## src/rtl/ring_monitor_if.sv

```systemverilog
// Ring monitor sample/status bundle.
// Macro RING_MONITOR_IRQ_EN adds the err_irq status line.
interface ring_monitor_if;
  logic [7:0] ring_in;
  logic       sample_en;
  logic       clear_err;
  logic [2:0] index_out;
  logic       onehot_ok;
  logic       locked;
  logic [7:0] rev_count;
  logic [7:0] err_count;
  logic       err_flag;
`ifdef RING_MONITOR_IRQ_EN
  logic       err_irq;
`endif

  modport master (
    output ring_in,
    output sample_en,
    output clear_err,
    input  index_out,
    input  onehot_ok,
    input  locked,
    input  rev_count,
    input  err_count,
`ifdef RING_MONITOR_IRQ_EN
    input  err_irq,
`endif
    input  err_flag
  );

  modport slave (
    input  ring_in,
    input  sample_en,
    input  clear_err,
    output index_out,
    output onehot_ok,
    output locked,
    output rev_count,
    output err_count,
`ifdef RING_MONITOR_IRQ_EN
    output err_irq,
`endif
    output err_flag
  );
endinterface

```

## src/rtl/ring_monitor.sv

```systemverilog
// One-hot ring counter monitor: lock tracking, revolutions, faults.
// Macro RING_MONITOR_IRQ_EN adds the err_irq pulse output.
module ring_monitor #(
  parameter int LOCK_CNT = 3
) (
  input logic          clk,
  input logic          reset,
  ring_monitor_if.slave bus
);

  typedef enum logic [1:0] {
    SEARCH,
    LOCKING,
    LOCKED,
    FAULT
  } state_t;

  localparam logic [3:0] LOCK_TGT = LOCK_CNT[3:0];

  state_t     state;
  state_t     state_nxt;
  logic [7:0] prev;
  logic [3:0] match;
  logic [3:0] match_nxt;
  logic [3:0] match_inc;
  logic       valid;
  logic       step_ok;
  logic [2:0] enc;
  logic       fault_entry;
  logic       rev_hit;

  assign valid   = (bus.ring_in != 8'h00) &&
                   ((bus.ring_in & (bus.ring_in - 8'd1)) == 8'h00);
  assign step_ok = valid &&
                   (bus.ring_in == {prev[6:0], prev[7]});
  assign match_inc = match + 4'd1;

  always_comb begin
    enc = 3'd0;
    for (int i = 0; i < 8; i++) begin
      if (bus.ring_in[i]) enc = i[2:0];
    end
  end

  always_comb begin
    state_nxt = state;
    match_nxt = match;
    unique case (state)
      SEARCH: begin
        if (bus.sample_en && valid) begin
          state_nxt = LOCKING;
          match_nxt = 4'd0;
        end
      end
      LOCKING: begin
        if (bus.sample_en) begin
          if (step_ok) begin
            if (match_inc == LOCK_TGT) begin
              state_nxt = LOCKED;
              match_nxt = 4'd0;
            end else begin
              match_nxt = match_inc;
            end
          end else if (valid) begin
            match_nxt = 4'd0;
          end else begin
            state_nxt = SEARCH;
            match_nxt = 4'd0;
          end
        end
      end
      LOCKED: begin
        if (bus.sample_en && !step_ok) begin
          state_nxt = FAULT;
        end
      end
      FAULT: begin
        // Fault is a one-cycle marker; the exit ignores sample_en
        state_nxt = SEARCH;
        match_nxt = 4'd0;
      end
      default: begin
        state_nxt = SEARCH;
        match_nxt = 4'd0;
      end
    endcase
  end

  assign fault_entry = (state_nxt == FAULT) &&
                       (state != FAULT);
  assign rev_hit = bus.sample_en &&
                   (state == LOCKED) &&
                   step_ok &&
                   (bus.ring_in == 8'h01);

  always_ff @(posedge clk or posedge reset) begin
    if (reset) begin
      state <= SEARCH;
      match <= 4'd0;
      prev  <= 8'h00;
    end else begin
      state <= state_nxt;
      match <= match_nxt;
      if (bus.sample_en) prev <= bus.ring_in;
    end
  end

  always_ff @(posedge clk or posedge reset) begin
    if (reset) begin
      bus.index_out <= 3'd0;
      bus.onehot_ok <= 1'b0;
      bus.locked    <= 1'b0;
      bus.rev_count <= 8'h00;
    end else begin
      bus.locked <= (state_nxt == LOCKED);
      if (bus.sample_en) begin
        bus.onehot_ok <= valid;
        if (valid) bus.index_out <= enc;
      end
      if (rev_hit) bus.rev_count <= bus.rev_count + 8'd1;
    end
  end

  // A fault in the same cycle as clear_err restarts the count at one
  always_ff @(posedge clk or posedge reset) begin
    if (reset) begin
      bus.err_count <= 8'h00;
      bus.err_flag  <= 1'b0;
    end else if (fault_entry) begin
      bus.err_flag <= 1'b1;
      if (bus.clear_err) begin
        bus.err_count <= 8'h01;
      end else if (bus.err_count != 8'hFF) begin
        bus.err_count <= bus.err_count + 8'd1;
      end
    end else if (bus.clear_err) begin
      bus.err_count <= 8'h00;
      bus.err_flag  <= 1'b0;
    end
  end

`ifdef RING_MONITOR_IRQ_EN
  always_ff @(posedge clk or posedge reset) begin
    if (reset) bus.err_irq <= 1'b0;
    else       bus.err_irq <= (state_nxt == FAULT);
  end
`endif

endmodule
```

## src/flat_wrapper.sv

```systemverilog
// flat-port wrapper written by rule: the top's interface ports become plain ports
module ring_monitor_flat 
#(
  parameter int LOCK_CNT = 3
)
  (clk, reset, bus_ring_in, bus_sample_en, bus_clear_err, bus_index_out, bus_onehot_ok, bus_locked, bus_rev_count, bus_err_count, bus_err_flag);
  ring_monitor_if bus_i ();
  input logic clk;
  input logic reset;
  input wire logic [$bits(bus_i.ring_in)-1:0] bus_ring_in;
  input wire logic [$bits(bus_i.sample_en)-1:0] bus_sample_en;
  input wire logic [$bits(bus_i.clear_err)-1:0] bus_clear_err;
  output wire logic [$bits(bus_i.index_out)-1:0] bus_index_out;
  output wire logic [$bits(bus_i.onehot_ok)-1:0] bus_onehot_ok;
  output wire logic [$bits(bus_i.locked)-1:0] bus_locked;
  output wire logic [$bits(bus_i.rev_count)-1:0] bus_rev_count;
  output wire logic [$bits(bus_i.err_count)-1:0] bus_err_count;
  output wire logic [$bits(bus_i.err_flag)-1:0] bus_err_flag;
  assign bus_i.ring_in = bus_ring_in;
  assign bus_i.sample_en = bus_sample_en;
  assign bus_i.clear_err = bus_clear_err;
  assign bus_index_out = bus_i.index_out;
  assign bus_onehot_ok = bus_i.onehot_ok;
  assign bus_locked = bus_i.locked;
  assign bus_rev_count = bus_i.rev_count;
  assign bus_err_count = bus_i.err_count;
  assign bus_err_flag = bus_i.err_flag;
  ring_monitor #(.LOCK_CNT(LOCK_CNT)) u_core (.clk(clk), .reset(reset), .bus(bus_i));
endmodule
```

## config.mk

```make
export PLATFORM = asap7
export DESIGN_NAME = ring_monitor_flat
export DESIGN_NICKNAME = d
export VERILOG_FILES = /design/src/rtl/ring_monitor_if.sv /design/src/rtl/ring_monitor.sv /design/src/flat_wrapper.sv
export SDC_FILE = /design/constraint.sdc
export NUM_CORES = 1
export LEC_CHECK = 0
export BUFFER_PORTS_ARGS = -buffer_cell BUFx4_ASAP7_75t_R
export CORE_ASPECT_RATIO = 1.4
export CORE_UTILIZATION = 45
export CORNER = TC
export DETAILED_ROUTE_END_ITERATION = 16
export HOLD_SLACK_MARGIN = 10.0
export PLACE_DENSITY_LB_ADDON = 0.25
export SYNTH_ARGS = -nofsm -noshare
export SYNTH_HDL_FRONTEND = slang
export SYNTH_SLANG_ARGS = --single-unit
```

## constraint.sdc

```tcl
# times in ps, capacitances in fF
create_clock -name clk -period 400 [get_ports clk]
set_input_delay 80 -clock clk [delete_from_list [all_inputs] [get_ports clk]]
set_output_delay 80 -clock clk [all_outputs]
set_load 1 [all_outputs]
```

# After elaboration in Yosys (flattened, before gate mapping)
# Index checks and enable logic that the tools add are counted.
[totals]
register_bits = 36
inputBits = 12
elab_cells = 69
[op_classes]
n_addsub = 4
n_eq_ne = 12
muxes = 25
n_bitwise = 1
n_reduce_logical = 18
[op_table]
columns = ["cell", "count"]
rows = [
  ["$mux W8", 4],
  ["$add A8 B1 Y8 const B", 2],
  ["$mux W2", 8],
  ["$mux W4", 4],
  ["$mux W3", 4],
  ["$pmux W4 S3", 1],
  ["$and A8 B8 Y8", 1],
  ["$eq A2 B2 Y1 const B", 4],
  ["$eq A8 B1 Y1 const B", 1],
  ["$eq A8 B8 Y1", 1],
  ["$logic_and A1 B1 Y1", 8],
  ["$logic_not A8 Y1", 1],
  ["$ne A8 B8 Y1 const B", 1],
  ["$pmux W2 S4", 1],
  ["$reduce_bool A8 Y1", 1],
  ["$sub A8 B1 Y8 const B", 1],
  ["$add A4 B1 Y4 const B", 1],
  ["$eq A4 B2 Y1 const B", 1],
  ["$ne A2 B2 Y1 const B", 2],
  ["$reduce_and A2 Y1", 2],
  ["$reduce_bool A2 Y1", 2],
  ["$mux W1", 3],
  ["$reduce_and A3 Y1", 1],
  ["$reduce_bool A3 Y1", 1],
  ["other kinds (4)", 4],
]

# Logic depth before layout (Yosys ltp)
# Gate-level depths: netlist of run 1.
[logic_depth]
word_depth = 13
depth_mapped = 8

# Worst setup path after synthesis of run 1
# OpenSTA, ideal clock, no wires.
[synth_timing]
path_type = "input -> register"
start = "input bus_ring_in[2]"
end = "register, netlist name u_core.bus.rev_count[4]"
arrival_ps = 341.7
required_time_ps = 374.5
setup_slack_ps = 32.8
path_stages = 8
path_buffers = 2
cell_sequence = "BUFx4f XNOR2x1 OR4x1 OR5x1 OR4x1 BUFx6f OR5x1 XNOR2x1"
[synth_between]
elab_chain_len = 7
word_cells_on_any_way = 10
cone_classes = "add/sub: 1; eq/ne: 2; bitwise: 1; reduce/logical: 6"
[synth_rtl]
columns = ["element", "line_no", "rtl"]
rows = [
  ["from (decl)", "flat_wrapper.sv:10", "input wire logic [$bits(bus_i.ring_in)-1:0] bus_ring_in;"],
  ["$sub A8 B1 Y8", "ring_monitor.sv:33", "((bus.ring_in & (bus.ring_in - 8'd1)) == 8'h00);"],
  ["$and A8 B8 Y8", "ring_monitor.sv:33", ""],
  ["$logic_not A8 Y1", "ring_monitor.sv:33", ""],
  ["$logic_and A1 B1 Y1", "ring_monitor.sv:32", "assign valid = (bus.ring_in != 8'h00) &&"],
  ["$logic_and A1 B1 Y1", "ring_monitor.sv:34", "assign step_ok = valid &&"],
  ["$logic_and A1 B1 Y1", "ring_monitor.sv:92", "(state == LOCKED) &&"],
  ["$logic_and A1 B1 Y1 (*)", "ring_monitor.sv:93", "step_ok &&"],
]
# Every way passes the cells marked *; elsewhere a longest branch is shown, timed or not.
# A chain may end at the register's enable or synchronous reset.

# Worst setup path after layout of run 1
[layout_timing]
start = "register u_core.prev[3]"
end = "register, netlist name u_core.bus.rev_count[4]"
[layout_between]
elab_chain_len = 4
[layout_rtl]
columns = ["element", "line_no", "rtl"]
rows = [
  ["from (decl)", "ring_monitor.sv:22", "logic [7:0] prev;"],
  ["from (signal assigned)", "ring_monitor.sv:104", "if (bus.sample_en) prev <= bus.ring_in;"],
  ["$eq A8 B8 Y1", "ring_monitor.sv:35", "(bus.ring_in == {prev[6:0], prev[7]});"],
  ["$logic_and A1 B1 Y1", "ring_monitor.sv:34", ""],
  ["$logic_and A1 B1 Y1", "ring_monitor.sv:92", ""],
  ["$logic_and A1 B1 Y1", "ring_monitor.sv:93", ""],
]
# Every way passes these cells.

==> out/summary.md, run 1 <==
Input and output buffers added on the ports amount to 33. In this run the post-CTS setup repair buffer count came out at 0. Simple-gate area share of the yosys netlist: 0.223. The run finished with clean final reports. The minimum clock period after layout was 335 ps. In the post-synthesis netlist, the cell with the most instances is INVx1_ASAP7_75t_R.

The run gives 30 as the number of distinct library cell variants in the gate-level netlist after synthesis. The count of mapped cells out of synthesis is 234. Per-cell routed wire length: 1.49 µm. For the final database, setup skew stands at 4.98 ps. The logs give 428 µm for the HPWL after detailed placement and 0 for the number of setup violations in the final report. The number of gates resized after CTS was 0. The total CTS buffers was 5; the post-detailed-route count of antenna-violating nets was 0.

The logs give 0.569 for the share of the core filled with cells in the final layout and 0 for the number of antenna cells inserted. The average instance in the mapped netlist occupies 0.137 µm². The first global-routing pass estimated 923 µm of wire.

The critical path is of the reg2reg type. The tools report the count of pins over their slew limit as 0. The library cell contributing the largest single delay on the critical path is DFFASRHQNx1_ASAP7_75t_R. Synthesis inferred 36 register bits.

The total number of placement rows came out at 36. The adder and majority gate portion of the synthesized area was 0.00409. For this run, design rule violations remaining after detail routing come to 0.

Detailed routing placed a total of 306 µm of wire on M3. Xor/xnor cell area share of the yosys netlist: 0.0673. STA classifies the critical path startpoint as a flop. The final cycle utilization of the critical path is 0.839. The detailed router put a total of 198 µm of wire on M2. The clock transition at the register clock pins on the worst setup and hold paths after CTS was 39 ps; the effective utilization at floorplan was 0.466.

Entering global routing, the biggest net connects 37 pins. The first detailed-routing pass ran for 2 iterations. The number of placed I/O pins was 34. The tree is rooted in a BUFx2_ASAP7_75t_R. The total overflow left after global routing is 0. CTS built an H-tree with a depth of 2. For the number of max-cap violations, the log shows 0. The largest vdd supply drop is 0.00160 V, and the area inside the core boundary is 68.8 µm². Dividing total power by cell area gives a power density of 4600 nW/µm². The die outline width works out to 9.13 µm. The first routing iteration left 34 violations. The total detailed-routing wirelength is 561 µm. In the synthesized netlist, the cells that appear most often are 40 x INVx1_ASAP7_75t_R, 36 x DFFASRHQNx1_ASAP7_75t_R, 21 x AO21x1_ASAP7_75t_R.

The tools report the amount of wire on M4 after detailed routing as 35 µm. Later-pin clock latency in the skew report: 55 ps. For the required time of the worst setup path, the log shows 437 ps. For the via count of the first global-routing pass, the log shows 2109. Most frequently used flop master after synthesis: DFFASRHQNx1_ASAP7_75t_R. The fraction of the mapped netlist area in compound gates was 0.195; the portion of the post-synthesis area used by sequential elements was 0.426. The logs give 357 for the number of fillers in the final layout and 0 for the final number of hold-violating endpoints. In this run, post-CTS hold repair placed 0 buffers. The sink count of the clock tree is 36.

The fraction of registers with async set/reset was 1.00; the arrival time of data at the critical path endpoint was 372 ps. TritonCTS built the clock tree. The fraction of post-synthesis cell area in the top cell type by area was 0.426.

Power comes to 0.180 mW. The worst min-delay path category was in2reg. The leakage dissipation was 29.7 nW. For the achievable frequency, the log shows 2980 MHz. After synthesis, the largest family of logic cells by area is simple AND/OR/NAND/NOR gates. In the final timing run, aggregate negative setup slack is 0 ps. In the post-synthesis netlist, the biggest area contributors are DFFASRHQNx1_ASAP7_75t_R 43%, AO21x1_ASAP7_75t_R 5.7%, INVx1_ASAP7_75t_R 5.5%. The peak per-stage delay on the critical path was 76 ps. Setup repair after global routing left no endpoint under its margin. Relative max-transition margin: 0.646. Routability-driven placement finished with a final weighted congestion of 0.516. The area growth from synthesis to layout is 22.1%. The final layout net count is 315. The average vias per placed instance was 5.98; the transition time of the tightest slew-check pin was 113 ps.

No sink is reached through more buffers than the 2 on the longest clock path. Ratio of cells with drive above 1 in the final layout: 0.286. Library cell with the largest summed area after synthesis: DFFASRHQNx1_ASAP7_75t_R. The all-layer global routing usage is 0.0638. The type of destination of the critical path is a flop. The via count is 2247, and the floorplan die area is 109 µm².

The chip height works out to 12.0 µm. In this run the worst path has a maximum fanout of 6. The netlist area before placement is 32.0 µm². For the number of warnings printed during yosys synthesis, the log shows 1.

Walking the worst path, the cells encountered are XNOR2x1 -> OR4x1 -> OR5x1 -> OR4x1 -> OR5x1 -> XNOR2x1.
[placed cells by master (no fill, tap or decap), types with 2 or more instances in the layout]
cell type                synthesis  final
INVx1_ASAP7_75t_R               40     40
DFFASRHQNx1_ASAP7_75t_R         36     36
TIEHIx1_ASAP7_75t_R              1     36
BUFx4_ASAP7_75t_R                0     33
AO21x1_ASAP7_75t_R              21     21
OA21x2_ASAP7_75t_R              15     15
NAND2x1_ASAP7_75t_R             15     15
OR4x1_ASAP7_75t_R               10     10
AND2x2_ASAP7_75t_R              10     10
AND3x1_ASAP7_75t_R               9      9
NOR2x1_ASAP7_75t_R               9      9
OR3x1_ASAP7_75t_R                8      8
XNOR2x2_ASAP7_75t_R              8      8
OR5x1_ASAP7_75t_R                7      7
XNOR2x1_ASAP7_75t_R              5      5
AOI21x1_ASAP7_75t_R              5      5
BUFx2_ASAP7_75t_R                7      5
AND4x1_ASAP7_75t_R               4      4
OA211x2_ASAP7_75t_R              4      4
BUFx3_ASAP7_75t_R                0      4
AO22x1_ASAP7_75t_R               3      3
AO211x2_ASAP7_75t_R              2      2
OR2x2_ASAP7_75t_R                2      2
AO32x1_ASAP7_75t_R               2      2
AOI211x1_ASAP7_75t_R             2      2
OAI21x1_ASAP7_75t_R              2      2
INVx4_ASAP7_75t_R                0      2
[per-layer routing]
| metal | up-vias | global-route usage | part of all wire |
|---|---|---|---|
| M2 | 1223 | 0.126 | 0.35 |
| M5 | 0 | 0.0236 | 0.036 |
| M7 | - | 0 | 0 |
| M6 | 0 | 0 | 0 |
| M4 | 25 | 0.0218 | 0.062 |
| M3 | 109 | 0.139 | 0.55 |
| M1 | 890 | - | - |
[through the flow]
| stage | instance area [µm²] | setup slack, ps | hold WS [ps] | std cells |
|---|---|---|---|---|
| after global placement | 38.5 | 31.3 | 59.7 | 368 |
| after global routing | 39.1 | 53.4 | 38.1 | 376 |
| after CTS | 39.1 | 64.1 | 40.6 | 376 |
| final | 39.1 | 64.5 | 43.0 | 376 |
| after floorplan | 33.6 | 32.8 | 55.6 | 269 |
| after detailed placement | 38.5 | 26.1 | 58.2 | 368 |
[state kept, by name, indices dropped and copies added, names as in the netlist]
signal	flops
u_core.bus.err_count	8
u_core.bus.rev_count	8
u_core.prev	8
u_core.match	4
u_core.bus.index_out	3
u_core.state	2
u_core.bus.err_flag	1
u_core.bus.locked	1
u_core.bus.onehot_ok	1
[power breakdown]
part / internal (mW) / switching (mW)
logic: 0.0212 / 0.0195
clock network: 0.0168 / 0.0410
registers: 0.0779 / 0.00349
[area by class of cell]
class,count,area [µm²],share of cell area
clock buffer,5,0.365,0.00932
clock inverter,3,0.277,0.00708
inverter,40,1.75,0.0447
multi-input combinational,147,15.7,0.401
sequential,36,13.6,0.349
tap,72,2.10,0.0537
tie,36,1.57,0.0403
timing repair buffer,37,3.72,0.0950
[critical path, delay by kind of cell, from the launching register on]
kind,cells,cell delay [ps]
AND/OR/NAND/NOR,4,197
flip-flops,1,76
XOR/XNOR,2,43
[path summary, 6_finish.rpt]
path	start	endpoint	slack, ps	cells past startpoint
setup reg to reg	u_core.prev[3]	u_core.bus.rev_count[4]	65	6
min in group asynchronous	reset	u_core.bus.rev_count[5]	62	3
hold / removal	bus_sample_en	u_core.bus.onehot_ok	43	2
setup / recovery	u_core.prev[3]	u_core.bus.rev_count[4]	65	6
max in group asynchronous	reset	u_core.match[2]	301	3
hold reg to reg	u_core.bus.onehot_ok	u_core.bus.onehot_ok	56	1
[logic make-up (layout without fill, tap and decap cells)]
group | after synthesis | after routing
xor+xnor | 13 | 13
simple gates | 76 | 76
other cells | 1 | 36
buf+inv | 50 | 85
compound gates | 57 | 57
flops | 36 | 36
fa+ha+maj | 1 | 1
No activity file was read; power rests on OpenSTA's default activity.
==> run 2, diff against run 1 <==
clock period = 290 ps   (was 400 ps; I/O delays follow)
==> run 2 against run 1 <==
Effect of this change:
- clock power rose by 45%
- combinational power rose by 69%
- sequential share of layout area fell by 3.3 points
- design area rose by 10%
- the flow now finishes with violations (setup timing)
- core utilization rose by 5.9 points
- worst setup slack got worse by 92 ps
- clock-buffer cell count rose by 2
- flip-flop and latch count did not move
- critical endpoint is now u_core.match[0]
==> out/summary.md, run 2 (synthesis results as in run 1) <==
The flow ran to the end, but the final reports show violations. The final reports fail on setup timing. The most common library cell in the layout ignoring fill and taps is INVx1_ASAP7_75t_R (unchanged).

The HPWL after detailed placement was 457 µm (was 428 µm); the die outline width was 9.13 µm (unchanged). The logs give 2 (unchanged) for the H-tree depth reported by CTS and 0 (unchanged) for the remaining design rule violation count. The largest vdd supply drop came out at 0.00181 V (was 0.00160 V). The tools report the all-layer global routing usage as 0.0691 (was 0.0638).

The growth of design area from synthesis to finish works out to 34.7% (was 22.1%). The share of the core filled with cells in the final layout was 0.628 (was 0.569); the later-pin clock latency in the skew report was 53 ps (was 55 ps). CP Cell Sequence: XNOR2x1 -> OR4x1 -> OR5x1 -> BUFx3 -> BUFx6f -> OR2x2 -> AOI211x1 -> AO22x1 (was XNOR2x1 -> OR4x1 -> OR5x1 -> OR4x1 -> OR5x1 -> XNOR2x1). The sink count of the clock tree was 36 (unchanged); the M3 wire length was 311 µm (was 306 µm). The power per standard cell area was 6120 nW/µm² (was 4600 nW/µm²). The worst slack on hold paths came out at 33.8 ps (was 43.0 ps). The ratio of cells with drive above 1 in the final layout was 0.375 (was 0.286).

The maximum number of pins on one net before global-route repair was 37 (unchanged); the final number of hold-violating endpoints was 0 (unchanged). Regs by FF count: u_core.bus.err_count (8), u_core.bus.rev_count (8), u_core.prev (8) (unchanged). The floorplan die area was 109 µm² (unchanged); the final layout net count was 352 (was 315). The logs give 36 (unchanged) for the total number of placement rows and 0.264 mW (was 0.180 mW) for the sum of internal, switching and leakage power. The clock transition at the register clock pins on the worst setup and hold paths after CTS came out at 35 ps (was 39 ps). The tools report the number of antenna cells inserted as 0 (unchanged). The total CTS buffers was 5 (unchanged); the deepest clock path buffer count was 2 (unchanged).

The library cell contributing the largest single delay on the critical path was DFFASRHQNx1_ASAP7_75t_R (unchanged). The peak per-stage delay on the critical path was 72 ps (was 76 ps). DRC marker count from the first detailed-route iteration: 54 (was 34). The highest net fanout along the worst path is 4 (was 6). The tools report the final worst-path setup slack as -27.2 ps (was 64.5 ps). The tools report the amount of wire on M4 after detailed routing as 41 µm (was 35 µm).

The transition time of the tightest slew-check pin is 106 ps (was 113 ps). The worst clock skew is 4.31 ps (was 4.98 ps). The run gives 34 (unchanged) as the number of placed I/O pins.

The cell family with the largest share of critical-path delay is simple AND/OR/NAND/NOR gates (unchanged). The final cycle utilization of the critical path is 1.09 (was 0.839). The buffering stage count on the worst path with inverters included works out to 2 (was 0). The via count was 2499 (was 2247); the per-cell routed wire length was 1.43 µm (was 1.49 µm). The type of destination of the critical path was a flop (unchanged). The tools report the number of setup violations in the final report as 23 (was 0).

Worst min-delay path category: in2reg (unchanged). The arrival time of data at the critical path endpoint was 353 ps (was 372 ps). The total routed wire length on the M2 layer was 217 µm (was 198 µm); the number of max-cap violations was 0 (unchanged). The relative max-transition margin was 0.668 (was 0.646); the average vias per placed instance was 6.05 (was 5.98).

The first-pass GRT wire length is 1020 µm (was 923 µm), and the required time of the worst setup path is 326 ps (was 437 ps). The placer's final routability congestion estimate was 0.543 (was 0.516); the chip height was 12.0 µm (unchanged). Accumulated negative setup slack: -415 ps (was 0 ps). The area inside the core boundary is 68.8 µm² (unchanged). Setup repair after global routing could not meet its margin everywhere. The tools report the total overflow reported by the global router as 0 (unchanged). The total detailed-routing wirelength is 591 µm (was 561 µm). The run gives 0 (unchanged) as the count of pins over their slew limit. The leakage dissipation was 36.4 nW (was 29.7 nW); the via count of the first global-routing pass was 2280 (was 2109). The minimum clock period after layout was 317 ps (was 335 ps). The effective utilization at floorplan is 0.466 (unchanged). Most frequent cells in the layout: 40 x INVx1_ASAP7_75t_R, 36 x DFFASRHQNx1_ASAP7_75t_R, 36 x TIEHIx1_ASAP7_75t_R (unchanged). The number of port buffers is 33 (unchanged). The clock tree root buffer cell was BUFx2_ASAP7_75t_R (unchanged).

The first-pass iteration count of the detailed router was 4 (was 2). The run gives 0 (unchanged) as the post-detailed-route count of antenna-violating nets. TritonCTS built the clock tree. Startpoint-to-endpoint class of the critical path: reg2reg (unchanged). Launching element type of the critical path: a flop (unchanged).

The run gives 3150 MHz (was 2980 MHz) as the achievable frequency.
==> run 2: cell type report <==
| type | count | area [µm²] |
|---|---|---|
| multi-input cells | 148 | 16.2 |
| fillers | 400 | 25.6 |
| clock inverters | 1 | 0.0875 |
| well taps | 72 | 2.10 |
| clock buffers | 7 | 0.612 |
| repair buffers | 73 | 7.16 |
| tie cells | 36 | 1.57 |
| inverters | 40 | 1.75 |
| flip-flops and latches | 36 | 13.6 |
==> run 2: power breakdown <==
group	total, mW	leakage, nW	switching, mW	internal (mW)
Sequential	0.111	5.82	0.00384	0.108
Combinational	0.0689	29.8	0.0305	0.0384
Clock	0.0839	0.750	0.0498	0.0341
Total	0.264	36.4	0.0841	0.180
==> run 2: path summary, 6_finish.rpt <==
path | from | endpoint | cells after the start | slack (ps)
max | u_core.prev[3] | u_core.match[0] | 8 | -27
min | bus_clear_err | u_core.bus.err_count[0] | 3 | 34
max reg2reg | u_core.prev[3] | u_core.match[0] | 8 | -27
min reg2reg | u_core.bus.onehot_ok | u_core.bus.onehot_ok | 1 | 58
max in group asynchronous | reset | u_core.prev[3] | 3 | 214
min in group asynchronous | reset | u_core.bus.rev_count[5] | 3 | 45
==> run 2: layer usage <==
layer  track usage  part of all wire
M3           0.147              0.53
M7               0                 0
M6               0                 0
M2           0.145              0.37
M4          0.0178             0.069
M5          0.0255             0.034
==> run 2: tightest hold or removal path: stages <==
cell and delay [ps]:
BUFx4_ASAP7_75t_R 22, NOR2x1_ASAP7_75t_R 9, AO21x1_ASAP7_75t_R 19
==> run 2: through the flow <==
step                      area [µm²]  worst slack [ps]  cells
after floorplan                 34.3             -50.6    269
after global placement          41.7             -49.8    400
after detailed placement        41.7             -49.2    400
after CTS                       43.2             -28.0    413
after global routing            43.2             -37.6    413
final                           43.2             -27.2    413
==> run 2: what timing repair did <==
| item | CTS | global route |
|---|---|---|
| hold buffers | 0 | 0 |
| setup buffers | 4 | 0 |
| pin swaps | 17 | 6 |
| setup endpoints to repair | 23 | 23 |
| gates cloned | 1 | 0 |
| gates resized for setup | 4 | 0 |
==> run 3, diff against run 2 <==
SETUP_SLACK_MARGIN = 2.0   (was not set)
==> run 3 against run 2 <==
Effect of this change:
- the run still ends with setup timing unresolved
- design area grew 0.61%
- critical endpoint is now u_core.bus.err_count[4]
- via count down 1.1%
- flip-flop and latch count stayed put
- final cell count rose by 1.2%
- combinational power shrank 1%
- highest routed layer unchanged
- global-route usage rose by 0.16 points
- worst setup slack lost 12 ps
==> out/summary.md, run 3 (synthesis results as in run 1) <==
The run finished, with violations left. Violations in the final reports: setup timing (unchanged). The number of max-cap violations was 0 (unchanged).

Cell area after placement: 42.5 µm² (was 41.7 µm²). For the sink count of the clock tree, the log shows 36 (unchanged). The later-pin clock latency in the skew report came out at 56 ps (was 53 ps).

The chip height is 12.0 µm (unchanged), and the average vias per placed instance is 5.91 (was 6.05). The ratio of cells with drive above 1 in the final layout was 0.384 (was 0.375). The H-tree depth reported by CTS was 2 (unchanged). Post-detailed-route count of antenna-violating nets: 0 (unchanged). The tools report the total CTS buffers as 5 (unchanged).

Number of setup violations in the final report: 23 (unchanged). The logs give 0.466 (unchanged) for the effective utilization at floorplan and -56.3 ps (was -49.2 ps) for the post-place setup slack. The tools report the arrival time of data at the critical path endpoint as 382 ps (was 353 ps).

Clock tree root buffer cell: BUFx2_ASAP7_75t_R (unchanged). The logs give 357 (was 352) for the final layout net count and 0 (unchanged) for the final number of hold-violating endpoints. The count of pins over their slew limit came out at 0 (unchanged). The HPWL after detailed placement was 479 µm (was 457 µm). The per-cell routed wire length is 1.45 µm (was 1.43 µm), and the floorplan die area is 109 µm² (unchanged). Number of placed I/O pins: 34 (unchanged).

The number of non-filler instances in the completed layout is 418 (was 413). The run gives 2 (was 4) as the first-pass iteration count of the detailed router. TritonCTS built the clock tree.

The number of port buffers works out to 33 (unchanged). The type of destination of the critical path was a flop (unchanged). Most frequent cells in the layout: 40 x INVx1_ASAP7_75t_R, 39 x BUFx3_ASAP7_75t_R, 36 x DFFASRHQNx1_ASAP7_75t_R, 36 x TIEHIx1_ASAP7_75t_R, 33 x BUFx4_ASAP7_75t_R (was 40 x INVx1_ASAP7_75t_R, 36 x DFFASRHQNx1_ASAP7_75t_R, 36 x TIEHIx1_ASAP7_75t_R). The relative max-transition margin is 0.661 (was 0.668), and the power per standard cell area is 5990 nW/µm² (was 6120 nW/µm²).

The logs give 28.8 ps (was 33.8 ps) for the worst slack on hold paths and 33 (was 54) for the DRC marker count from the first detailed-route iteration. The logs give 43.4 µm² (was 43.2 µm²) for the post-route cell area and 6.40 ps (was 4.31 ps) for the worst clock skew. The clock transition at the register clock pins on the worst setup and hold paths after CTS is 41 ps (was 35 ps), and the required time of the worst setup path is 342 ps (was 326 ps). Remaining design rule violation count: 0 (unchanged). The logs give 0.0708 (was 0.0691) for the all-layer global routing usage and 2346 (was 2280) for the via count of the first global-routing pass.

The most common library cell in the layout ignoring fill and taps is INVx1_ASAP7_75t_R (unchanged). The tools report the launching element type of the critical path as a flop (unchanged). The final worst-path setup slack was -39.7 ps (was -27.2 ps); the final cycle utilization of the critical path was 1.14 (was 1.09). The minimum clock period after layout was 330 ps (was 317 ps).

Setup repair after global routing could not meet its margin everywhere. The placer's final routability congestion estimate came out at 0.539 (was 0.543). The growth of design area from synthesis to finish was 35.5% (was 34.7%). For the cell total after placement, the log shows 408 (was 400). For the total detailed-routing wirelength, the log shows 605 µm (was 591 µm).

The highest net fanout along the worst path was 7 (was 4); the leakage dissipation was 37.5 nW (was 36.4 nW). The run gives 2 (unchanged) as the deepest clock path buffer count. The total overflow reported by the global router is 0 (unchanged), and the total number of placement rows is 36 (unchanged).

The largest vdd supply drop was 0.00198 V (was 0.00181 V). Via count: 2471 (was 2499). Regs by FF count: u_core.bus.err_count (8), u_core.bus.rev_count (8), u_core.prev (8) (unchanged). The maximum number of pins on one net before global-route repair is 37 (unchanged). The run gives 423 (was 400) as the number of fillers in the final layout.

Startpoint-to-endpoint class of the critical path: reg2reg (unchanged). The number of antenna cells inserted is 0 (unchanged). The tools report the first-pass GRT wire length as 1030 µm (was 1020 µm). The area inside the core boundary came out at 68.8 µm² (unchanged).

The transition time of the tightest slew-check pin was 108 ps (was 106 ps). The die outline width works out to 9.13 µm (unchanged). The achievable frequency is 3030 MHz (was 3150 MHz). The worst min-delay path category was in2reg (unchanged). The tools report the hold buffer count at cts as 0 (unchanged).
## run 3: cell count changes in the layout (fill, tap and decap cells not counted)
| cell | change |
|---|---|
| BUFx3_ASAP7_75t_R | +4 |
| AO211x2_ASAP7_75t_R | -1 |
| BUFx2_ASAP7_75t_R | -1 |
| BUFx6f_ASAP7_75t_R | +1 |
| INVx4_ASAP7_75t_R | +1 |
| AND2x4_ASAP7_75t_R | -1 |
| INVx5_ASAP7_75t_R | +1 |
| BUFx8_ASAP7_75t_R | -1 |
| AND2x2_ASAP7_75t_R | +1 |
| BUFx4f_ASAP7_75t_R | +1 |
## run 3: final timing paths
check	start	endpoint	slack, ps	cells after the start
max	u_core.prev[2]	u_core.bus.err_count[4]	-40	8
min	bus_ring_in[7]	u_core.prev[7]	29	2
max reg2reg	u_core.prev[2]	u_core.bus.err_count[4]	-40	8
min reg2reg	u_core.bus.onehot_ok	u_core.bus.onehot_ok	58	1
max in group asynchronous	reset	u_core.prev[5]	215	3
min in group asynchronous	reset	u_core.bus.rev_count[7]	41	3
## run 3: what timing repair did
item | 4_1_cts | 5_1_grt
pin swaps | 16 | 6
setup buffers | 1 | 1
endpoints found under the setup margin | 24 | 24
gates resized for setup | 1 | 1
cloned | 0 | 0
## run 3: cell type report
class | count | area [µm²] | area share
Tie cell | 36 | 1.57 | 0.0363
Multi-Input combinational cell | 147 | 16.0 | 0.367
Clock buffer | 5 | 0.365 | 0.00839
Tap cell | 72 | 2.10 | 0.0483
Timing Repair Buffer | 79 | 7.77 | 0.179
Clock inverter | 3 | 0.277 | 0.00638
Sequential cell | 36 | 13.6 | 0.314
Inverter | 40 | 1.75 | 0.0403
## run 3: through the flow
| stage | setup TNS, ps | utilization | power [mW] |
|---|---|---|---|
| 2_1_floorplan | -357 | - | 0.158 |
| 3_3_place_gp | -1064 | 0.619 | 0.182 |
| 3_5_place_dp | -1101 | 0.619 | 0.183 |
| 4_1_cts | -756 | 0.630 | 0.262 |
| 5_1_grt | -875 | 0.632 | 0.269 |
| 6_report | -701 | 0.632 | 0.260 |
## run 3: metal layers
layer	wire length, µm	GRT usage	vias to the layer above
M1	-	-	974
M2	209	0.141	1372
M3	339	0.156	103
M4	34	0.0204	22
M5	21	0.0263	0
M6	0	0	0
M7	0	0	-
## run 3: critical path, cell delays in order (launching register included)
cell,delay (ps)
DFFASRHQNx1_ASAP7_75t_R,78
XNOR2x1_ASAP7_75t_R,27
OR4x1_ASAP7_75t_R,38
OR5x1_ASAP7_75t_R,45
BUFx3_ASAP7_75t_R,25
AO211x2_ASAP7_75t_R,31
BUFx6f_ASAP7_75t_R,25
AO21x1_ASAP7_75t_R,21
OA211x2_ASAP7_75t_R,34
## run 3: where the power goes
part	switching (mW)	internal (mW)
Sequential	0.00420	0.107
Combinational	0.0300	0.0380
Clock	0.0575	0.0233
